[config.mk]
export PLATFORM = ihp-sg13g2
export DESIGN_NAME = ffdiv_req_sequencer
export DESIGN_NICKNAME = d
export VERILOG_FILES = /design/src/rtl/ffdiv_req_sequencer.sv
export SDC_FILE = /design/constraint.sdc
export NUM_CORES = 1
export LEC_CHECK = 0
export BUFFER_PORTS_ARGS = -buffer_cell sg13g2_buf_4
export CAP_MARGIN = 10
export CORE_MARGIN = 20
export CORE_UTILIZATION = 50
export CTS_CLUSTER_DIAMETER = 30
export DETAILED_ROUTE_END_ITERATION = 8
export GPL_ROUTABILITY_DRIVEN = 0
export PLACE_DENSITY = 0.73
export SLEW_MARGIN = 20
export SYNTH_ARGS = -nofsm -noshare
export SYNTH_HDL_FRONTEND = slang
export SYNTH_SLANG_ARGS = --single-unit
[constraint.sdc]
create_clock -name clk -period 3.21 [get_ports clk]
set_input_delay 0.321 -clock clk [delete_from_list [all_inputs] [get_ports clk]]
set_output_delay 0.321 -clock clk [all_outputs]
set_load 0.05 [all_outputs]
[src/rtl/ffdiv_req_sequencer.sv]
// Request sequencer around the iterative FP divider: operand FIFO, one-at-a-time issue,
// registered result capture with measured latency, and running latency statistics.
module ffdiv_req_sequencer #(
    parameter int unsigned OPERAND_WIDTH = 32,
    parameter int unsigned FLAG_SIZE     = 5,
    parameter int unsigned FIFO_DEPTH    = 4,
    parameter int unsigned LAT_WIDTH     = 8,
    parameter int unsigned STAT_WIDTH    = 32
) (
    input  logic                     clk,
    input  logic                     rst_n,
    input  logic                     in_valid,
    output logic                     in_ready,
    input  logic [OPERAND_WIDTH-1:0] in_operand1,
    input  logic [OPERAND_WIDTH-1:0] in_operand2,
    output logic                     div_en,
    output logic [OPERAND_WIDTH-1:0] div_operand1,
    output logic [OPERAND_WIDTH-1:0] div_operand2,
    input  logic                     div_ready,
    input  logic [OPERAND_WIDTH-1:0] div_result,
    input  logic [FLAG_SIZE-1:0]     div_flag,
    output logic                     out_valid,
    input  logic                     out_ready,
    output logic [OPERAND_WIDTH-1:0] out_result,
    output logic [FLAG_SIZE-1:0]     out_flag,
    output logic [LAT_WIDTH-1:0]     out_latency,
    input  logic                     stat_clr,
    output logic [STAT_WIDTH-1:0]    stat_op_count,
    output logic [STAT_WIDTH-1:0]    stat_cycle_sum
);

    localparam int unsigned PtrW = $clog2(FIFO_DEPTH);
    localparam logic [PtrW:0] DepthCnt = FIFO_DEPTH[PtrW:0];

    typedef enum logic [1:0] {StIdle, StBusy, StGap} state_e;

    state_e                         state_q;
    logic [2*OPERAND_WIDTH-1:0]     fifo_mem [FIFO_DEPTH];
    logic [PtrW-1:0]                wr_ptr_q, rd_ptr_q;
    logic [PtrW:0]                  count_q;
    logic [LAT_WIDTH-1:0]           lat_q;

    logic                           full, empty, push, issue, capture;
    logic [STAT_WIDTH-1:0]          op_base, sum_base;
    logic [STAT_WIDTH:0]            sum_ext;

    assign full     = (count_q == DepthCnt);
    assign empty    = (count_q == '0);
    assign in_ready = !full;
    assign push     = in_valid && !full;
    // Issue only when the output slot is free or being freed this cycle.
    assign issue    = (state_q == StIdle) && !empty && (!out_valid || out_ready);
    assign capture  = (state_q == StBusy) && div_ready;

    // A coincident clear zeroes the base before the capture is added.
    assign op_base  = stat_clr ? '0 : stat_op_count;
    assign sum_base = stat_clr ? '0 : stat_cycle_sum;
    assign sum_ext  = {1'b0, sum_base} + {{(STAT_WIDTH + 1 - LAT_WIDTH){1'b0}}, lat_q};

    always_ff @(posedge clk) begin
        if (push) begin
            fifo_mem[wr_ptr_q] <= {in_operand1, in_operand2};
        end
    end

    always_ff @(posedge clk or negedge rst_n) begin
        if (!rst_n) begin
            wr_ptr_q <= '0;
            rd_ptr_q <= '0;
            count_q  <= '0;
        end else begin
            if (push) begin
                wr_ptr_q <= wr_ptr_q + PtrW'(1);
            end
            if (issue) begin
                rd_ptr_q <= rd_ptr_q + PtrW'(1);
            end
            unique case ({push, issue})
                2'b10:   count_q <= count_q + (PtrW + 1)'(1);
                2'b01:   count_q <= count_q - (PtrW + 1)'(1);
                default: count_q <= count_q;
            endcase
        end
    end

    always_ff @(posedge clk or negedge rst_n) begin
        if (!rst_n) begin
            state_q        <= StIdle;
            div_en         <= 1'b0;
            div_operand1   <= '0;
            div_operand2   <= '0;
            lat_q          <= '0;
            out_valid      <= 1'b0;
            out_result     <= '0;
            out_flag       <= '0;
            out_latency    <= '0;
            stat_op_count  <= '0;
            stat_cycle_sum <= '0;
        end else begin
            if (out_valid && out_ready) begin
                out_valid <= 1'b0;
            end
            unique case (state_q)
                StIdle: begin
                    if (issue) begin
                        {div_operand1, div_operand2} <= fifo_mem[rd_ptr_q];
                        div_en  <= 1'b1;
                        lat_q   <= LAT_WIDTH'(1);
                        state_q <= StBusy;
                    end
                end
                StBusy: begin
                    if (div_ready) begin
                        out_result  <= div_result;
                        out_flag    <= div_flag;
                        out_latency <= lat_q;
                        out_valid   <= 1'b1;
                        div_en      <= 1'b0;
                        state_q     <= StGap;
                    end else if (lat_q != '1) begin
                        lat_q <= lat_q + LAT_WIDTH'(1);
                    end
                end
                StGap: begin
                    state_q <= StIdle;
                end
                default: begin
                    state_q <= StIdle;
                    div_en  <= 1'b0;
                end
            endcase
            if (capture) begin
                stat_op_count  <= op_base + STAT_WIDTH'(1);
                stat_cycle_sum <= sum_ext[STAT_WIDTH] ? '1 : sum_ext[STAT_WIDTH-1:0];
            end else if (stat_clr) begin
                stat_op_count  <= '0;
                stat_cycle_sum <= '0;
            end
        end
    end

endmodule

Word level (Yosys, flattened, before mapping) --
Memories as Yosys holds them, arrays and structs flattened. A register that Yosys moved wholly into a read port is not among the register bits. Index checks and enable logic that the tools add are counted. Widths: inputs -> output; s select.
Storage, ports and cells: flip-flop bits (word level) 128, memories 1, memory bits (writable) 256, latch bits 0, word-level logic and storage cells 71, output and inout port bits 176, memory bits (read-only) 0
Memories:
- fifo_mem | words 4, bits a word 64, read ports 1, clocked after Yosys merged registers in 1, write ports 1, line 38 | logic [2*OPERAND_WIDTH-1:0] fifo_mem [FIFO_DEPTH];
Cells by class: equal/unequal tests 10, shift-type cells 0, bitwise gates (word level) 1, reductions and logical operators 19, mux-type cells 21, $mul 0, add/sub/neg operators 7, divide/modulo/power cells 0, order comparisons 0
Operators by type and width (count):
- $mux 32 | 5
- $add 32x8->33 | 1
- $add 32x1->32 const B | 1
- $mux 8 | 3
- $pmux 8 s2 | 1
- $add 8x1->8 const B | 1
- $ne 8x8->1 const B | 1
- $mux 1 | 7
- $ne 2x2->1 const B | 3
- $pmux 3 s2 | 1
- $reduce_and 2->1 | 3
- $logic_and 1x1->1 | 5
- $add 2x1->2 const B | 2
- $eq 2x1->1 const B | 2
- $eq 2x2->1 const B | 2
- $logic_not 1->1 | 4
- $mux 2 | 2
- $pmux 2 s2 | 1
- $reduce_and 4->1 | 1
- $reduce_bool 2->1 | 2
- $add 3x1->3 const B | 1
- $eq 3x3->1 const B | 1
- $logic_not 3->1 | 1
- $pmux 1 s3 | 1
- other kinds (6) | 6

Depth between registers and ports, before layout --
Gate-level depths: netlist of run 1.
word-level depth 6, gate-level depth with buffers 12, mapped depth without buffers 7

Least setup slack after synthesis of run 1 --
OpenSTA, ideal clock, no wires.
path type register to register, from reg stat_cycle_sum[4], to reg stat_cycle_sum[15], setup slack 1535 ps, setup time 121 ps, cell stages (with the launch flop) 12, arrival time 1554 ps, path buffers 4, path through dfrbpq_1 -> buf_4 -> nor2_1 -> or4_1 -> buf_1 -> o21ai_1 -> a22oi_1 -> buf_2 -> a21oi_1 -> buf_4 -> mux2_1 -> or3_1
On the way: word-level cells in the longest chain between the ends 4
Ends and longest elaborated chain:
- start, declared | line 29 | output logic [STAT_WIDTH-1:0] stat_cycle_sum
- start signal, assigned | line 134 | stat_cycle_sum <= sum_ext[STAT_WIDTH] ? '1 : sum_ext[STAT_WIDTH-1:0];
- $mux 32
- $add 32x8->33 | line 58 | assign sum_ext = {1'b0, sum_base} + {{(STAT_WIDTH + 1 - LAT_WIDTH){1'b0}}, lat_q};
- $mux 32 | line 134
- $mux 32 | line 132 | if (capture) begin
No other way between the ends. A chain may end at the register's enable or synchronous reset.

Worst setup path in the final report of run 1 --
from in stat_clr, to reg stat_cycle_sum[7]
On the way: word-level cells in the longest chain between the ends 4
Ends and longest elaborated chain:
- start, declared | line 27 | input logic stat_clr,
- $mux 32 *
- $add 32x8->33 | line 58
- $mux 32 | line 134
- $mux 32 * | line 132
Every way passes the cells marked *; elsewhere a longest branch is shown, timed or not.

==> metrics.txt, run 1 <==
die height=around 310 µm; max-slew violations=0; Layout Skew=approximately 9 ps; setup TNS=0 ps; Num CTS Buffers=167; DRC marker count from the first detailed-route iteration=between 400 and 500; Cells after Synth=1477; largest net degree at the start of global routing=17; Rows=71; Crit. End Element=register; Total GRT Usage=a little under a tenth; crit share post-route=between 60% and 70%; die area=between 90000 and 100000 µm²; Routed Metal3 length=roughly 33000 µm; first-pass GRT wire length=approximately 110000 µm; worst slack, placed=slightly above 900 ps; Slowest-stage cell, CP=dlygate4sd3_1; Final Critical Period=~2200 ps; CP required=approximately 3600 ps; outcome=finished, violations left; Max Freq=approximately 450 MHz; Max-slew headroom=65.43%; vias per std cell=~5.7; CP cell instances=dlygate4sd3_1 -> buf_4 -> buf_1 -> buf_1 -> nand2b_1 -> or4_1 -> o21ai_1 -> a22oi_1 -> a21oi_1 -> buf_1 -> or2_1 -> mux2_1; WL Metal2=slightly below 40000 µm; Setup crit start kind=input port; vias in the first global route=~14000; boundary pin count=283; Clock Latency Late Sink=480 ps; synthesized cell area=roughly 37000 µm²; Overflow after GRT=0; critical path class=input port to register; PwrDens=~560 nW/µm²; CP max stage delay=360 ps; Leakage=between 1500 and 2000 nW; Area Growth Syn to Fin=39.00%; wire per inst=31.08 µm; synth warn=1; Tap Count=0; most frequent cell on the critical path=buf_1; DP HPWL=between 50000 and 60000 µm; Total Wirelength=approximately 72000 µm; Clock transition at path regs=about 20 ps; CTS Sinks=around 450; Crit path max-delay family=buffers and inverters; sequential area share after synthesis=between 50 and 60%; Initial Util=50.75%; Vias=roughly 13000; syn_area_per_cell=~25 µm²; Post-DRT Antenna Nets=0; CP bufs+invs=5; # setup viols final=0; Max FO, Critical Path=8; Root Buffer=buf_8; DRC=0; final hold violation count=0; worst path arrival time=roughly 2600 ps; antenna violations before repair=0; hold crit path type=input port to register; peak supply drop=around 0.013 V; proportion of layout cells with a drive suffix above 1=between 20% and 30%; Worst-Margin Slew=between 800 and 900 ps; core region area=a little over 70000 µm²; Pre-antenna DRT Iters=4; failing checks=fanout limit; port bufs=around 280; WL Metal4=625 µm; htree depth=5; synthesized flop and latch total=~450; DIE WIDTH=311.8 µm; Cell variety after synth=38; CTS max path bufs=4; unrepaired setup endpoints after global routing=no; TritonCTS clock tree=done; hold_ws=between 40 and 50 ps; max-fanout violation count=1; Ant. Diodes=0; Final WS setup=between 1000 and 1500 ps; Post-CTS Setup Bufs=0; layout net count=around 2300; max_cap viols=0
==> where the power goes <==
group / switching [mW] / internal (mW) / total, mW
clock network: 2.59 / 7.57 / 10.2
logic: 3.08 / 3.70 / 6.78
registers: 0.931 / 10.9 / 11.9
total: 6.60 / 22.2 / 28.8
==> final cells by class <==
type                       instances  area, µm²
sequential                       448      21950
fill                            2903      21440
multi-input combinational        872      13520
clock buffer                     187       7568
timing repair buffer             472       5955
tie                              256       1858
clock inverter                    59      393.7
inverter                          20      108.9
==> synthesized netlist by cell type <==
library cell / count / area, µm²
a21o_1: 10 / 127.0
mux2_1: 378 / 6858
and4_1: 1 / 14.52
a22oi_1: 6 / 65.09
o21ai_1: 33 / 299.4
inv_1: 20 / 108.9
xnor2_1: 26 / 377.4
or3_2: 1 / 14.52
nor2b_2: 2 / 25.40
nor2_1: 62 / 450.0
buf_1: 69 / 500.8
and3_1: 5 / 63.50
a221oi_1: 4 / 58.06
buf_4: 9 / 130.6
and2_1: 18 / 163.3
nand4_1: 13 / 141.5
or3_1: 5 / 63.50
a21oi_2: 2 / 29.03
or4_1: 3 / 43.55
a21oi_1: 33 / 299.4
nand3b_1: 5 / 63.50
buf_8: 14 / 330.2
nor2_2: 3 / 32.66
buf_2: 44 / 399.2
nand2b_1: 17 / 154.2
nor3_1: 21 / 190.5
nor2b_1: 23 / 208.7
nand2_1: 59 / 428.2
nor4_1: 3 / 32.66
xor2_1: 15 / 217.7
nand3_1: 36 / 326.6
a21o_2: 1 / 14.52
tiehi: 1 / 7.258
or2_1: 13 / 117.9
mux4_1: 64 / 2439
dfrbpq_1: 448 / 21950
nor4_2: 7 / 152.4
nand2b_2: 3 / 43.55
==> worst register-to-register path: stages, from the launching register on <==
cell	delay, ps
dfrbpq_1	220
a21o_2	180
a221oi_1	410
o21ai_1	140
a22oi_1	330
a21oi_1	310
buf_1	200
or2_1	140
mux2_1	110
==> stage by stage <==
| step | utilization [%] | power [mW] | instance area, µm² | cells |
|---|---|---|---|---|
| after floorplan | - | 16.62 | 38790 | 1732 |
| after global placement | 58.48 | 18.50 | 42570 | 2018 |
| after detailed placement | 58.48 | 18.64 | 42570 | 2018 |
| after CTS | 69.92 | 28.89 | 50890 | 2286 |
| after global routing | 70.54 | 29.76 | 51350 | 2314 |
| final | 70.54 | 28.80 | 51350 | 2314 |
==> routing by layer <==
layer,part of all wire (%),global-route usage (%),vias up
Metal2,53,22.25,6084
Metal5,0,0,-
Metal1,-,-,7030
Metal3,46,15.65,140
Metal4,0.87,0,0
==> what timing repair did <==
action / in CTS / in global routing
endpoints found under the hold margin: 23 / 30
hold buffers: 22 / 28
gates resized for setup: 0 / 0
==> cells in the final DEF (no fill, tap or decap), types with 21 or more instances in the layout <==
cell type      Yosys  final
dfrbpq_1         448    448
inv_2              0     22
nor2_1            62     62
inv_1             20     51
dlygate4sd3_1      0     50
buf_4              9    282
mux2_1           378    378
buf_8             14     43
nand2_1           59     59
a21oi_1           33     33
tiehi              1    256
nand3_1           36     36
buf_16             0    145
o21ai_1           33     33
buf_1             69    132
xnor2_1           26     26
mux4_1            64     64
nor3_1            21     21
nor2b_1           23     23
==> final timing paths <==
path | cells after the start | end | startpoint | slack (ps)
max in group asynchronous | 4 | div_operand2[15] | rst_n | 2260
hold / removal | 2 | fifo_mem[3][50] | in_operand1[18] | 50
setup reg to reg | 8 | stat_cycle_sum[7] | stat_cycle_sum[0] | 1060
hold reg to reg | 2 | out_latency[2] | out_latency[2] | 290
setup / recovery | 12 | stat_cycle_sum[7] | stat_clr | 1010
min in group asynchronous | 2 | stat_cycle_sum[0] | rst_n | 300
==> state kept, by name, indices dropped and copies added, names as in the netlist <==
| signal | count |
|---|---|
| wr_ptr_q | 2 |
| out_result | 32 |
| stat_cycle_sum | 32 |
| div_operand2 | 32 |
| lat_q | 8 |
| out_latency | 8 |
| out_flag | 5 |
| div_en | 1 |
| out_valid | 1 |
| fifo_mem | 256 |
| state_q | 2 |
| count_q | 3 |
| rd_ptr_q | 2 |
| stat_op_count | 32 |
| div_operand1 | 32 |
==> cells by family after synthesis <==
| family | after synthesis | share of synthesized area, % |
|---|---|---|
| flip-flops | 448 | 59.41 |
| AND/OR/NAND/NOR | 300 | 7.392 |
| XOR/XNOR | 41 | 1.611 |
| other | 1 | 0.01965 |
| buffers and inverters | 156 | 3.979 |
| multiplexers | 442 | 25.17 |
| AO/OA/AOI/OAI | 89 | 2.416 |
No activity file was read; power rests on OpenSTA's default activity.
==> run 2: changes to the inputs <==
--- a/config.mk
+++ b/config.mk
@@ -5,6 +5,7 @@
 export SDC_FILE = /design/constraint.sdc
 export NUM_CORES = 1
 export LEC_CHECK = 0
+export ABC_AREA = 1
 export BUFFER_PORTS_ARGS = -buffer_cell sg13g2_buf_4
 export CAP_MARGIN = 10
 export CORE_MARGIN = 20
==> constraint.sdc (replaced) <==
create_clock -name clk -period 2.1 [get_ports clk]
set_input_delay 0.21 -clock clk [delete_from_list [all_inputs] [get_ports clk]]
set_output_delay 0.21 -clock clk [all_outputs]
set_load 0.05 [all_outputs]
==> run 2 against run 1 <==
Combinational power increased by 52%. Setup slack got worse by 990 ps. Worst hold slack got worse by 1.3 ps. Largest power group unchanged. Largest cell class unchanged. The run still ends with fanout limit unresolved. Sequential power increased by 49%. Die area decreased by 0.55%. Wire length increased by 14%. Count of clock-buffer cells in the layout increased by 6. Non-clock buffer count increased by 208.
==> metrics.txt, run 2 <==
outcome=finished, violations left; failing checks=fanout limit; synth warn=1; worst slack, placed=-81.48 ps; synthesized flop and latch total=448; wire per inst=between 20 and 30 µm; Reg power frac=around two fifths; cell internal pwr=approximately 32 mW; max reg flops=around 260; Initial Util=51.24%; Overflow after GRT=0; routing usage on Metal3=between 15 and 20%; Clock Latency Late Sink=roughly 500 ps; port bufs=282; Post-DRT Antenna Nets=0; worst path arrival time=~2400 ps; Tap Count=0; Metal2 global-route usage=27.96%; final hold violation count=0; most frequent cell after synthesis=o21ai_1; peak supply drop=~0.022 V; largest area contributor in the netlist=dfrbpq_1; Vias=around 18000; max_cap viols=0; htree depth=5; CTS max path bufs=4; synthesized cell area=roughly 37000 µm²; share of the synthesized area in the top cell type=59.79%; critical path class=register to register; vias per std cell=roughly 5.6; TritonCTS clock tree=done; Ant. Diodes=0; PwrDens=between 800 and 900 nW/µm²; Metal4 GRT Util=less than 1%; Cells after Synth=2141; Crit. End Element=register; Rows=70; proportion of layout cells with a drive suffix above 1=around 17%; Area Growth Syn to Fin=46.20%; DRC marker count from the first detailed-route iteration=about 860; register area=roughly 22000 µm²; Pre-antenna DRT Iters=5; Max Freq=approximately 480 MHz; Num CTS Buffers=169; DIE WIDTH=roughly 310 µm; DRC=0; crit share post-route=between 90% and 100%; Psw=about 12 mW; boundary pin count=283; commonest non-fill, non-tap cell in the layout=o21ai_1; Setup crit start kind=register; vias in the first global route=approximately 18000; busiest grt layer=Metal2; hold crit path type=input port to register; # setup viols final=0; Total GRT Usage=10.82%; commonest cells in the netlist=o21ai_1 (473), dfrbpq_1 (448), nand2_1 (380); first-pass GRT wire length=around 130000 µm; max-slew violations=0; DP HPWL=about 57000 µm; Max-slew headroom=88.05%; Root Buffer=buf_8; total power=between 40 and 50 mW; Layout Skew=10.97 ps; antenna violations before repair=0; die height=roughly 310 µm; core region area=~70000 µm²; CTS Sinks=448; Sw Ratio=about a quarter; commonest non-fill, non-tap cells in the layout=o21ai_1 (473), dfrbpq_1 (445), nand2_1 (376), buf_4 (286), buf_1 (267); largest net degree at the start of global routing=17; layout net count=around 3200; Total Wirelength=82100 µm; Leakage=between 1500 and 2000 nW; Clock power frac=between 30% and 40%; die area=96690 µm²; sequential area share after synthesis=between 50% and 60%; Multi-input gate area=~13000 µm²; syn_area_per_cell=between 15 and 20 µm²; most common flop cell mapped by yosys=dfrbpq_1; CP required=approximately 2500 ps; Final Critical Period=between 2000 and 2500 ps; Worst-Margin Slew=about 300 ps; Logic pwr share=23.5%; ranking of synthesized cells by area=dfrbpq_1 (60%), o21ai_1 (12%), nand2_1 (7.5%), mux2_1 (5.0%), inv_1 (3.2%); unrepaired setup endpoints after global routing=yes; most flop-heavy register=fifo_mem; max-fanout violation count=1; Max FO, Critical Path=3; filler cell count=between 2000 and 3000; Clock transition at path regs=20 ps; Final WS setup=15.91 ps; Cell variety after synth=33
[run 2: cell types whose count changed after synthesis, sizes merged, moves of 50 or more]
cell   before  now
o21ai      33  473
nand2      59  382
mux2      378  102
inv        20  220
nor2       65  137
mux4       64    0
a21oi      35   85
[run 2: logic make-up (layout without fill, tap and decap cells)]
logic type | after synthesis | after routing | share of synthesized area, %
buf+inv | 358 | 1147 | 6.159
mux | 102 | 102 | 5.042
flops | 448 | 448 | 59.79
compound gates | 566 | 566 | 14.07
simple gates | 620 | 620 | 13.09
xor+xnor | 46 | 46 | 1.819
other cells | 1 | 256 | 0.01977
[run 2: repair_timing]
action,4_1_cts,5_1_grt
setup buffers,0,18
hold endpoints to repair,294,0
hold buffers,104,0
setup endpoints to repair,0,20
resized for setup,0,15
[run 2: worst max-delay path, stage by stage (launching register included)]
cell,delay [ps]
dfrbpq_2,190
inv_2,30
nand3_1,110
nor3_2,120
nand4_1,160
nor3_2,160
nand2_2,90
nor2b_2,70
nand3b_1,140
nor3_2,110
nand4_1,180
nor3_2,130
nand3_1,160
nor2_2,110
buf_1,110
xnor2_1,90
[run 2: power groups by stage]
stage          registers, mW  clock network [mW]  logic (mW)
2_1_floorplan           19.0                   0        4.93
3_3_place_gp            17.6                   0        9.69
3_5_place_dp            17.7                   0        9.94
4_1_cts                 17.6                15.9        10.2
5_1_grt                 17.9                16.4        11.2
6_report                17.7                15.9        10.3
[run 2: cell type report]
cell class              count  share of cell area [%]
flip-flops and latches    448                   40.91
multi-input cells        1334                   23.34
repair buffers            680                   14.98
clock buffers             193                   14.41
tie cells                 256                   3.462
inverters                 220                   2.248
clock inverters            54                  0.6526
[run 2: path summary, 6_finish.rpt]
check | start | endpoint | slack [ps] | cells past startpoint
max | state_q[1] | stat_op_count[28] | 20 | 15
min in group asynchronous | rst_n | div_operand1[4] | 120 | 2
min reg2reg | rd_ptr_q[1] | rd_ptr_q[1] | 280 | 1
max reg2reg | state_q[1] | stat_op_count[28] | 20 | 15
min | div_ready | div_en | 40 | 3
max in group asynchronous | rst_n | stat_cycle_sum[26] | 1420 | 4
[run 2: per-stage QoR]
| stage | util, % | instances | hold WS, ps | TNS, ps | area [µm²] |
|---|---|---|---|---|---|
| global placement | 61.00 | 2816 | 271.4 | 0 | 43700 |
| finish | 74.91 | 3185 | 44.55 | 0 | 53660 |
| detailed placement | 61.00 | 2816 | 274.2 | -185.2 | 43700 |
| floorplan | - | 2396 | 260.5 | 0 | 38560 |
| CTS | 74.66 | 3167 | 9.532 | 0 | 53480 |
| global route | 74.91 | 3185 | 4.859 | -1073 | 53660 |
[run 2: routing by layer]
layer	share of wire, %	vias up	wire length, µm
Metal1	-	9142	-
Metal3	42	428	34310
Metal2	55	8246	45270
Metal5	0.0085	-	7
Metal4	3.1	4	2507
==> run 3: changes to the inputs <==
--- a/config.mk
+++ b/config.mk
@@ -8,12 +8,12 @@
 export ABC_AREA = 1
 export BUFFER_PORTS_ARGS = -buffer_cell sg13g2_buf_4
 export CAP_MARGIN = 10
-export CORE_MARGIN = 20
+export CORE_MARGIN = 25
 export CORE_UTILIZATION = 50
 export CTS_CLUSTER_DIAMETER = 30
 export DETAILED_ROUTE_END_ITERATION = 8
 export GPL_ROUTABILITY_DRIVEN = 0
-export PLACE_DENSITY = 0.73
+export PLACE_DENSITY = 0.78
 export SLEW_MARGIN = 20
 export SYNTH_ARGS = -nofsm -noshare
 export SYNTH_HDL_FRONTEND = slang
==> run 3 against run 2 <==
Flip-flop and latch count is the same. Clock skew increased by 8.9 ps. Utilization fell by 0.75 points. Non-clock buffer count up 15. Setup slack worse by 330 ps. Largest cell class unchanged. Total power grew 0.62%. Critical path depth rose by 3. Cell area is 0.23% higher. Sequential power barely moved. Maximum frequency is 14% lower. Final cell count increased by 0.47%. The flow finishes with violations (fanout limit, setup timing). Register-to-register slack got worse by 330 ps.
==> metrics.txt, run 3 (synthesized netlist as in run 2, its figures left out) <==
hold path depth=3; CTS Sinks=between 400 and 500; Final WS setup=-313.7 ps; port bufs=~280; Clock transition at path regs=20 ps; filler cell count=2717; total power=44.06 mW; Multi-input gate area=about 13000 µm²; critical path class=register to register; worst path arrival time=2780 ps; TritonCTS clock tree=done; die height=around 320 µm; most flop-heavy register=fifo_mem; Worst-Margin Slew=between 400 and 500 ps; Initial Util=roughly half; core region area=about 73000 µm²; Leakage=around 1800 nW; vias per std cell=just under 6; PwrDens=approximately 820 nW/µm²; Rows=between 70 and 80; DRC=0; Register-to-Register Path Depth=18; outcome=finished, violations left; antenna violations before repair=0; WL Metal2=roughly 50000 µm; max-slew violations=0; vias in the first global route=18630; Post-DP Area=43700 µm²; unrepaired setup endpoints after global routing=yes; Pre-antenna DRT Iters=5; first-pass GRT wire length=between 100000 and 150000 µm; htree depth=5; Layout Skew=19.89 ps; boundary pin count=approximately 280; Area Growth Syn to Fin=46.54%; Root Buffer=buf_8; layout net count=~3200; peak supply drop=between 0.02 and 0.025 V; Total Wirelength=91160 µm; die area=103000 µm²; max reg flops=256; final cell count without fillers=3200; Hold Path End=div_en; Overflow after GRT=0; Clock Latency Late Sink=a little under 500 ps; DP HPWL=between 50000 and 60000 µm; largest net degree at the start of global routing=17; Post-DRT Antenna Nets=0; hold crit path type=input port to register; Vias=around 19000; commonest non-fill, non-tap cells in the layout=o21ai_1 (473), dfrbpq_1 (445), nand2_1 (377), buf_4 (283), buf_1 (269); Worst Min Path Start=div_ready; failing checks=fanout limit, setup timing; Final Cell Area=53790 µm²; DIE WIDTH=around 320 µm; WL Metal4=~5500 µm; DRC marker count from the first detailed-route iteration=1152; Tap Count=0; max-fanout violation count=1; wire per inst=about 28 µm; proportion of layout cells with a drive suffix above 1=between 10% and 20%; # setup viols final=13; Max-slew headroom=82.20%; Crit. End Element=register; Routed Metal3 length=about 37000 µm; Crit Reg-Reg Startpoint=state_q[1]; reg2reg end=stat_op_count[30]; commonest non-fill, non-tap cell in the layout=o21ai_1; register area=21950 µm²; CP required=approximately 2500 ps; Num CTS Buffers=162; Final Critical Period=about 2400 ps; Setup crit start kind=register; Ant. Diodes=0; r2r setup slk=-310 ps; max_cap viols=0; crit share post-route=114.9%; Placed Cells=~2800; Total GRT Usage=11.26%; CTS max path bufs=4; Max FO, Critical Path=2; final hold violation count=0; Max Freq=roughly 410 MHz
run 3: metal layers:
metal / vias up / global-route usage (%) / part of all wire (%)
Metal1: 9183 / - / -
Metal4: 4 / 0.8542 / 6.1
Metal2: 8750 / 29.48 / 54
Metal5: - / 0 / 0.0077
Metal3: 703 / 16.17 / 40
run 3: final cells by class:
type	count	area share, %
Sequential cell	448	40.81
Multi-Input combinational cell	1334	23.31
Clock inverter	57	0.7084
Timing Repair Buffer	695	15.19
Clock buffer	190	14.28
Tie cell	256	3.454
Inverter	220	2.240
run 3: worst max path at each step:
stage,startpoint,to
floorplan,stat_op_count[4],stat_op_count[30]
global placement,stat_clr,stat_op_count[30]
detailed placement,stat_clr,stat_op_count[30]
CTS,state_q[1],stat_op_count[31]
global route,state_q[1],stat_op_count[30]
finish,state_q[1],stat_op_count[30]
run 3: repair_timing:
| item | 4_1_cts | 5_1_grt |
|---|---|---|
| pin swaps | 8 | 15 |
| gates resized for setup | 5 | 14 |
| endpoints found under the setup margin | 4 | 22 |
| hold buffers | 104 | 0 |
| hold endpoints to repair | 295 | 0 |
| setup buffers | 25 | 18 |
run 3: critical path: stages, from the launching register on:
cell	delay, ps
dfrbpq_2	190
inv_2	40
nand3_1	130
nor3_2	140
nand4_1	250
nor3_2	140
buf_2	140
nand2_2	90
nor2b_2	80
nand3b_1	140
nor3_2	130
nand4_1	110
buf_2	120
nor3_2	90
nand3_1	140
buf_2	120
nor2_2	80
nand2_2	60
xnor2_1	100
run 3: metrics by stage:
step	TNS (ps)	utilization, %	worst slack, ps	hold slack, ps
global placement	0	60.26	35.56	270.6
detailed placement	-226.2	60.26	-123.5	270.8
global route	-4571	74.16	-446.0	40.44
floorplan	0	-	1.697	260.5
CTS	-129.1	73.98	-46.21	19.32
finish	-2376	74.16	-313.7	63.07
run 3: report_power, final:
part	switching [mW]	internal, mW
clock	4.13	11.7
combinational	6.45	4.04
sequential	1.31	16.4
